==> config.mk <==
export PLATFORM = asap7
export DESIGN_NAME = instr_fetch_server
export DESIGN_NICKNAME = d
export VERILOG_FILES = /design/src/rtl/instr_fetch_server.sv
export SDC_FILE = /design/constraint.sdc
export NUM_CORES = 1
export LEC_CHECK = 0
export BUFFER_PORTS_ARGS = -buffer_cell BUFx2_ASAP7_75t_R
export CAP_MARGIN = 40
export CORE_ASPECT_RATIO = 1.5
export CORE_UTILIZATION = 56
export CORNER = BC
export DETAILED_ROUTE_END_ITERATION = 7
export HOLD_SLACK_MARGIN = 5.0
export PLACE_DENSITY = 0.87
export SYNTH_ARGS = -nofsm -noshare
export SYNTH_HDL_FRONTEND = slang
export SYNTH_SLANG_ARGS = --single-unit
==> constraint.sdc <==
# times in ps, capacitances in fF
create_clock -name clk -period 200 [get_ports clk]
set_input_delay 20 -clock clk [delete_from_list [all_inputs] [get_ports clk]]
set_output_delay 20 -clock clk [all_outputs]
set_load 0.5 [all_outputs]
==> src/rtl/instr_fetch_server.sv <==
// Program-memory server: takes a byte stream from a loader, then serves
// little-endian 16-bit instruction fetches to a CPU held in reset until loading ends.
module instr_fetch_server #(
  parameter int          DEPTH    = 16,
  parameter logic [15:0] NOP_INST = 16'h0000
) (
  input  logic                     clk,
  input  logic                     rst,
  input  logic                     ld_valid,
  input  logic [7:0]               ld_data,
  input  logic                     ld_last,
  output logic                     ld_ready,
  input  logic                     fetch_req,
  input  logic [15:0]              fetch_addr,
  output logic [15:0]              inst,
  output logic                     inst_valid,
  output logic                     cpu_rst,
  output logic                     oob,
  output logic                     fault,
  output logic [$clog2(DEPTH):0]   prog_len
);

  localparam int AW = $clog2(DEPTH);

  typedef enum logic [1:0] {LOAD, RUN, FAULT} state_t;

  state_t          state, next_state;
  logic [7:0]      mem [DEPTH];
  logic [AW-1:0]   wptr;
  logic            ld_accept;
  logic            fetch_accept;
  logic            out_of_range;
  logic [AW-1:0]   addr_lo, addr_hi;
  logic [16:0]     addr_end;

  always_ff @(posedge clk or negedge rst) begin
    if (!rst) state <= LOAD;
    else      state <= next_state;
  end

  // Loading ends on ld_last or when the final memory slot is written.
  always_comb begin
    next_state   = state;
    ld_ready     = 1'b0;
    cpu_rst      = 1'b1;
    ld_accept    = 1'b0;
    fetch_accept = 1'b0;
    case (state)
      LOAD: begin
        ld_ready  = 1'b1;
        ld_accept = ld_valid;
        if (ld_valid && (ld_last || wptr == AW'(DEPTH - 1))) next_state = RUN;
      end
      RUN: begin
        cpu_rst      = 1'b0;
        fetch_accept = fetch_req;
        if (fetch_req && fetch_addr[0]) next_state = FAULT;
      end
      FAULT: ;
      default: next_state = LOAD;
    endcase
  end

  // The high byte address wraps inside the memory; range checks use full width.
  always_comb begin
    addr_lo      = fetch_addr[AW-1:0];
    addr_hi      = addr_lo + AW'(1);
    addr_end     = {1'b0, fetch_addr} + 17'd1;
    out_of_range = ({1'b0, fetch_addr} >= 17'(DEPTH)) || (addr_end >= 17'(prog_len));
  end

  always_ff @(posedge clk or negedge rst) begin
    if (!rst) begin
      mem        <= '{default: '0};
      wptr       <= '0;
      prog_len   <= '0;
      inst       <= '0;
      inst_valid <= 1'b0;
      oob        <= 1'b0;
      fault      <= 1'b0;
    end else begin
      inst_valid <= fetch_accept;
      if (ld_accept) begin
        mem[wptr] <= ld_data;
        wptr      <= wptr + AW'(1);
        prog_len  <= prog_len + 1'b1;
      end
      // Misalignment outranks the range check.
      if (fetch_accept) begin
        if (fetch_addr[0]) begin
          inst  <= NOP_INST;
          fault <= 1'b1;
        end else if (out_of_range) begin
          inst <= NOP_INST;
          oob  <= 1'b1;
        end else begin
          inst <= {mem[addr_hi], mem[addr_lo]};
        end
      end
    end
  end

endmodule

# After elaboration in Yosys (flattened, before gate mapping)
# Index checks and enable logic that the tools add are counted.
# classes
add_sub_neg	4
order_cmp	6
n_eq_ne	5
muxes	18
bitwise_logic	5
n_reduce_logical	9
# op_table
op	count
128-bit bitwise mux	1
8-bit binary-select mux with 4-bit select	2
8-bit two-way mux	5
8-bit demux with 4-bit select	1
16-bit two-way mux	2
16-bit by 1-bit adder with 17-bit output (second input constant)	1
17-bit by 5-bit >= comparator with 1-bit output	1
16-bit by 5-bit >= comparator with 1-bit output (second input constant)	1
5-bit >= comparator (second input constant)	3
4-bit NOT with 5-bit output	3
4-bit by 1-bit adder with 4-bit output (second input constant)	2
2-bit one-hot mux with 3 select lines	1
3-bit AND reduction	2
5-bit by 1-bit adder with 5-bit output (second input constant)	1
5-bit by 1-bit < comparator with 1-bit output (second input constant)	1
4-bit equality test (second input constant)	1
1-bit two-way mux	4
2-bit two-way mux	2
2-bit != test (second input constant)	2
1-bit logical AND	3
2-bit by 1-bit equality test with 1-bit output (second input constant)	1
2-bit equality test (second input constant)	1
2-bit zero test	1
1-bit logical OR	2
other kinds (2)	3
# word_totals
register_bits	158
in_bits	29
out_inout_bits	26

# Longest topological paths before layout
# Gate-level depths: netlist (run 1).
# depth
depth_word	7
ltp_mapped	9
ltp_nobuf	6

# Worst setup path after synthesis (run 1)
# OpenSTA, ideal clock, no wires.
# synth_path
path_kind	register -> register
from	register state[1]
to	register mem[30] (netlist name)
setup_time_ps	14.7
arrival_ps	200.4
required_time_ps	185.3
setup_slack_ps	-15.0
path_stages_with_launch	8
path_cell_list	DFFASRHQNx1 INVx1 OR4x1 OR2x2 BUFx2 BUFx2 NAND2x1 OA21x2
# synth_between
elab_chain_cells	2
# synth_lines
item	line_no	text
start: declaration	27	state_t state, next_state;
start signal: assignment	38	else state <= next_state;
2-bit zero test	48	case (state)
1-bit two-way mux	48	
end signal: indexed assignment	84	mem[wptr] <= ld_data;
end: declaration	28	logic [7:0] mem [DEPTH];
# Every way passes these cells.
# A chain may end at the register's enable or synchronous reset.

# Final worst setup path (run 1)
# layout_path
from	register wptr[2]
to	register mem[7] (netlist name)
# layout_between
elab_chain_cells	6
# layout_lines
item	line_no	text
start: declaration	29	logic [AW-1:0] wptr;
start signal: assignment	85	wptr <= wptr + AW'(1);
4-bit NOT with 5-bit output (implied by the code) (*)	84	
5-bit >= comparator (implied by the code) or 5-bit by 1-bit < comparator with 1-bit output (tied branches)	84	
1-bit logical AND (implied by the code)	84	
8-bit two-way mux (implied by the code)	84	
8-bit demux with 4-bit select (*)	84	
128-bit bitwise mux (*)	84	
# Mark *: on every way between the ends. The rest lies on a longest branch, timed or not.

==> flow_summary.yaml, run 1 <==
critical_path:
  critPathKind: "flip-flop to flip-flop"
  reg2reg_depth: 5
  crit_family: "simple AND/OR/NAND/NOR gates"
  timing.rr.end: "mem[7]"
  worstPathArrival_ps: 247
  required_ps: 249
  cp-end-kind: "flip-flop"
  worst_path_largest_cell_delay_ps: 54
  critical_path_buf_inv_count: 1
  critPathMaxFanout: 17
  crit_chain: "OR4x1 -> OR3x1 -> BUFx6f -> NAND2x1 -> OA21x2"
  slowest_stage: "DFFASRHQNx1"
  r2r_start: "wptr[2]"
  start_kind: "flip-flop"
  regToRegSetupSlack_ps: 2
hold_path:
  holdPathStages: 5
  min_to: "inst[5]"
  hold_path.class: "primary input to flip-flop"
  hold_start: "fetch_addr[13]"
global_route:
  grt_overflow: 0
  grt_pass1_wl_um: 5259
  grt_pass1_vias: 9569
  grt_max_degree: 42
  grt_usage_pct: 13.32
synth:
  yosysUniqueCellTypes: 47
  synth_compound_area_share_pct: 28.86
  avgSynthCellArea_sq_um: 0.1400
  yosysWarnings: 1
  synth_comb_area_leader: "compound AO/OA/AOI/OAI gates"
  synth-async-reset-ratio_pct: 100.0
  synthAdderAreaFrac_pct: 0.09465
  yosysSeqAreaShare_pct: 43.20
  synthSimpleGateAreaFrac_pct: 17.87
  synth-xor-area-share_pct: 1.514
  synthFlopType: "DFFASRHQNx1"
  syn_area_sq_um: 138.6
  synth_cells: 990
  synth-seq-cells: 158
timing:
  worstMarginPinSlew_ps: 135.4
  max_freq_mhz: 5052
  setup_viol: 0
  fin_worst_skew_ps: 4.707
  post-route-period-util_pct: 98.98
  fin_crit_ps: 198.0
  setup_ws_ps: 2.042
  final-max-slew-violation-count: 0
  rsz0062_at_grt: "yes"
  maxSlewHeadroom_pct: 57.68
  hold_violations: 0
  setup-tns-final_ps: 0
floorplan:
  initial_core_util_pct: 56.51
  die_h_um: 21.27
  die_area_sq_um: 315.8
  io-pin-count: 55
  core-area_sq_um: 245.3
  rows: 71
  die_w_um: 14.85
clocking:
  root_buffer: "BUFx4"
  htree_num_levels: 4
  cts_made_buffers: 17
  cts_tree: "done"
  cts_buffer_depth: 2
  clkSinkCount: 158
  insertion_delay_ps: 66
  clk_pin_slew_ps: 12
power_and_ir_drop:
  ir_drop_mv: 10.24
  powerDensity_nw_per_um2: 36890
  p_leak_nw: 85.38
final_layout:
  fin_nets: 1284
  final_layout_size_suffix_gt1_share_pct: 37.30
  antenna_cells: 0
  final_cells: 1410
  area_growth_pct: 17.75
route:
  drt_first_pass_iters: 4
  drt_iter0_drc: 369
  dr_wl_m3_um: 1879
  top_layer: "M6"
  dr_wl_m4_um: 463
  route.vias.total: 10720
  drc: 0
  wl_m2_um: 936
  wl_per_cell_um: 2.462
  drt-total-wl_um: 3472
  via_per_inst: 7.599
  ant_nets: 0
status:
  outcome: "complete, no violations"
placed_design:
  port-buffer-count: 54
  dp_cells: 1339
  dp_hpwl_um: 2436
  place_congestion: 0.6106
  pre_cts_ws_ps: -6.500
job:
  cap_violations: 0
-- tightest hold or removal path, cell delays in order --
cell     delay (ps)
BUFx2            10
OR5x1            13
AO21x2           15
OR3x2            18
OAI22x1           8
-- report_power, final --
part / switching, mW / internal [mW]
Combinational: 1.06 / 1.41
Sequential: 0.542 / 1.91
Clock: 0.472 / 0.626
Total: 2.07 / 3.95
-- kinds of logic (layout without fill, tap and decap cells) --
kind of cell / Yosys count / count (layout)
AO/OA/AOI/OAI: 352 / 352
XOR/XNOR: 13 / 13
adder cells (fa/ha/maj): 1 / 1
buffers and inverters: 191 / 312
flip-flops: 158 / 158
other: 1 / 158
AND/OR/NAND/NOR: 274 / 274
-- cell usage in the layout (no fill, tap or decap), types with 3 or more instances in the layout --
| cell type | count |
|---|---|
| XNOR2x2 | 10 |
| OAI22x1 | 11 |
| OA211x2 | 46 |
| INVx3 | 4 |
| OA22x2 | 15 |
| INVx4 | 3 |
| AO32x1 | 9 |
| NOR2x1 | 57 |
| OR4x1 | 4 |
| OA31x2 | 3 |
| AO21x1 | 96 |
| BUFx6f | 30 |
| AO22x2 | 11 |
| AO222x2 | 4 |
| BUFx10 | 16 |
| INVx2 | 3 |
| AO22x1 | 3 |
| OA21x2 | 100 |
| AOI21x1 | 4 |
| OR3x1 | 24 |
| TIEHIx1 | 158 |
| DFFASRHQNx1 | 158 |
| NAND2x1 | 117 |
| BUFx3 | 51 |
| BUFx2 | 92 |
| AO221x1 | 21 |
| OA222x2 | 13 |
| OAI21x1 | 10 |
| AND2x2 | 42 |
| AO221x2 | 3 |
| INVx1 | 107 |
| OR2x2 | 10 |
| AND3x1 | 8 |
-- cell type report --
| type | instances | area [sq um] |
|---|---|---|
| clock inverters | 8 | 0.6561 |
| well taps | 142 | 4.141 |
| clock buffers | 24 | 4.403 |
| multi-input cells | 640 | 67.07 |
| inverters | 110 | 4.855 |
| fillers | 1131 | 82.09 |
| repair buffers | 170 | 15.32 |
| tie cells | 158 | 6.911 |
| flip-flops and latches | 158 | 59.89 |
-- metrics by stage --
stage / hold slack, ps / power (mW) / cell area, sq um / utilization (%)
detailed placement: 38.19 / 4.850 / 155.2 / 63.25
CTS: 5.077 / 5.955 / 162.7 / 66.32
global placement: 38.57 / 4.809 / 155.2 / 63.25
floorplan: 3.097 / 4.424 / 146.3 / -
global route: 5.712 / 6.163 / 163.3 / 66.54
finish: 8.343 / 6.022 / 163.3 / 66.54
-- worst max path at each step --
| stage | from | endpoint | slack [ps] | depth (start not counted) |
|---|---|---|---|---|
| floorplan | state[0] | mem[5] | 0.2 | 7 |
| global placement | fetch_addr[0] | inst[1] | -7 | 8 |
| detailed placement | fetch_addr[0] | inst[5] | -6 | 8 |
| CTS | state[0] | cpu_rst | 1 | 5 |
| global route | state[0] | mem[48] | -2 | 8 |
| finish | wptr[2] | mem[7] | 2 | 5 |
-- per-layer routing --
layer | vias to the layer above | track usage, %
M7 | - | 0
M6 | 0 | 0
M5 | 2 | 5.069
M4 | 163 | 3.237
M3 | 1019 | 30.13
M2 | 5751 | 26.19
M1 | 3780 | -
-- cell usage after synthesis (11+ instances only) --
cell type / instances / area (sq um)
AND2x2: 42 / 3.674
AO21x1: 96 / 8.398
AO221x1: 21 / 3.062
AO22x2: 11 / 1.604
BUFx2: 59 / 4.301
DFFASRHQNx1: 158 / 59.89
INVx1: 110 / 4.811
NAND2x1: 117 / 10.24
NOR2x1: 57 / 4.986
OA211x2: 46 / 5.365
OA21x2: 100 / 10.21
OA222x2: 13 / 2.274
OA22x2: 15 / 2.187
OAI22x1: 11 / 1.604
OR2x2: 12 / 1.050
OR3x1: 24 / 2.100
-- flip-flops by register name, indices dropped and copies added, names as in the netlist --
name	cells
mem	128
state	2
wptr	4
inst_valid	1
inst	16
fault	1
oob	1
prog_len	5
-- what timing repair did --
item	CTS	global route
hold buffers	34	2
setup endpoints to repair	0	19
endpoints found under the hold margin	174	3
gates resized for setup	0	3
setup buffers	0	3
Power figures use the tool's default switching activity.
==> run 2, diff against run 1 <==
- CORE_ASPECT_RATIO: 1.5 -> 0.75
- CTS_CLUSTER_DIAMETER: default -> 10
- SLEW_MARGIN: default -> 40
==> flow_summary.yaml, run 2 (synthesis results as in run 1) <==
critical_path:
  timing.rr.end: "inst[14]"
  reg2reg_depth: 6
  cp-startpoint: "prog_len[4]"
  crit_chain: "XNOR2x2 -> AND2x2 -> OA21x2 -> OA22x2 -> NOR3x2 -> AO22x2"
  required_ps: 250
  critPathMaxFanout: 13
  cp-end-kind: "flip-flop"
  critPathKind: "flip-flop to flip-flop"
  worst_path_largest_cell_delay_ps: 48
  start_kind: "flip-flop"
  slowest_stage: "DFFASRHQNx1"
  r2r_start: "prog_len[4]"
  worstPathArrival_ps: 247
  regToRegSetupSlack_ps: 3
route:
  drt-total-wl_um: 3540
  drt_iter0_drc: 417
  dr_wl_m4_um: 701
  wl_per_cell_um: 2.590
  drc: 0
  dr_wl_m3_um: 1656
  ant_nets: 0
  drt_first_pass_iters: 5
  route.vias.total: 10980
  via_per_inst: 8.031
  wl_m2_um: 1114
final_layout:
  regMostFlops: "mem"
  layout_common_cells: "158 x DFFASRHQNx1, 158 x TIEHIx1, 117 x NAND2x1"
  area_growth_pct: 16.61
  seqCellArea_sq_um: 59.89
  reg_top3: "mem: 128 flops, inst: 16 flops, prog_len: 5 flops"
  fill_cells: 1128
  multiInputGateArea_sq_um: 67.07
  largest_reg_flops: 128
  fin_nets: 1283
  stdcell_area_sq_um: 161.7
  antenna_cells: 0
  final_layout_size_suffix_gt1_share_pct: 37.33
global_route:
  grt_overflow: 0
  grt_max_degree: 54
  grt_pass1_wl_um: 5301
  grt_usage_pct: 13.47
  grt_pass1_vias: 9562
placed_design:
  dp_hpwl_um: 2463
  place_congestion: 0.6327
  port-buffer-count: 54
  placed_cell_area_sq_um: 153.5
  pre_cts_ws_ps: -5.811
job:
  cap_violations: 0
clocking:
  cts_buffer_depth: 2
  cts_made_buffers: 17
  clk_pin_slew_ps: 12
  cts_tree: "done"
  htree_num_levels: 4
  root_buffer: "BUFx4"
  insertion_delay_ps: 67
  clkSinkCount: 158
timing:
  fin_crit_ps: 196.7
  hold_violations: 0
  fin_worst_skew_ps: 5.061
  setup-tns-final_ps: 0
  setup_viol: 0
  setup_ws_ps: 3.321
  rsz0062_at_grt: "yes"
  worstMarginPinSlew_ps: 121.4
  post-route-period-util_pct: 98.34
  final-max-slew-violation-count: 0
  max_freq_mhz: 5084
  holdWs_ps: 6.876
  maxSlewHeadroom_pct: 62.05
hold_path:
  hold_path.class: "primary input to flip-flop"
  min_to: "inst[5]"
  holdPathStages: 5
  hold_start: "fetch_addr[13]"
power_and_ir_drop:
  p_leak_nw: 84.35
  ir_drop_mv: 10.40
  power_mw: 6.012
  powerDensity_nw_per_um2: 37190
floorplan:
  die_h_um: 15.63
  die_w_um: 20.17
  core-area_sq_um: 244.2
  io-pin-count: 55
  rows: 50
  initial_core_util_pct: 56.77
  die_area_sq_um: 315.1
status:
  outcome: "complete, no violations"
run 2: final cells by class:
| type | count | share of cell area, % |
|---|---|---|
| clock buffer | 21 | 2.462 |
| clock inverter | 11 | 0.7305 |
| inverter | 110 | 3.012 |
| multi-input combinational | 640 | 41.49 |
| sequential | 158 | 37.05 |
| tap | 100 | 1.804 |
| tie | 158 | 4.275 |
| timing repair buffer | 169 | 9.181 |
run 2: report_power, final:
part / total, mW / leakage, nW / internal, mW / switching (mW)
sequential: 2.47 / 19.1 / 1.91 / 0.556
combinational: 2.45 / 60.8 / 1.40 / 1.06
clock: 1.09 / 4.48 / 0.589 / 0.503
total: 6.01 / 84.3 / 3.90 / 2.11
run 2: how the worst max path moves through the flow:
stage          endpoint  depth (start not counted)
2_1_floorplan    mem[5]                          7
3_3_place_gp    inst[8]                          9
3_5_place_dp   inst[12]                          9
4_1_cts         cpu_rst                          5
5_1_grt        mem[105]                          7
6_report       inst[14]                          6
run 2: through the flow:
| step | cells | utilization (%) |
|---|---|---|
| 6_report | 1367 | 66.20 |
| 5_1_grt | 1367 | 66.20 |
| 4_1_cts | 1362 | 66.01 |
| 3_5_place_dp | 1295 | 62.85 |
| 3_3_place_gp | 1295 | 62.85 |
| 2_1_floorplan | 1147 | - |
run 2: layer usage:
metal | part of all wire, % | global-route usage [%] | vias up
M7 | 0 | 0 | -
M6 | 0.056 | 0 | 0
M5 | 1.9 | 2.359 | 4
M4 | 20 | 6.060 | 89
M3 | 47 | 25.68 | 1190
M2 | 31 | 32.31 | 5917
M1 | - | - | 3778
run 2: timing repair:
action,4_1_cts,5_1_grt
setup buffers,0,1
pin swaps,0,1
hold endpoints to repair,292,21
setup endpoints to repair,11,3
gates resized for setup,1,2
hold buffers,35,4
run 2: worst max-delay path, delay by kind of cell, from the launching register on:
family	cells	cell delay, ps
AND/OR/NAND/NOR	2	37
flip-flops	1	48
XOR/XNOR	1	31
AO/OA/AOI/OAI	3	62
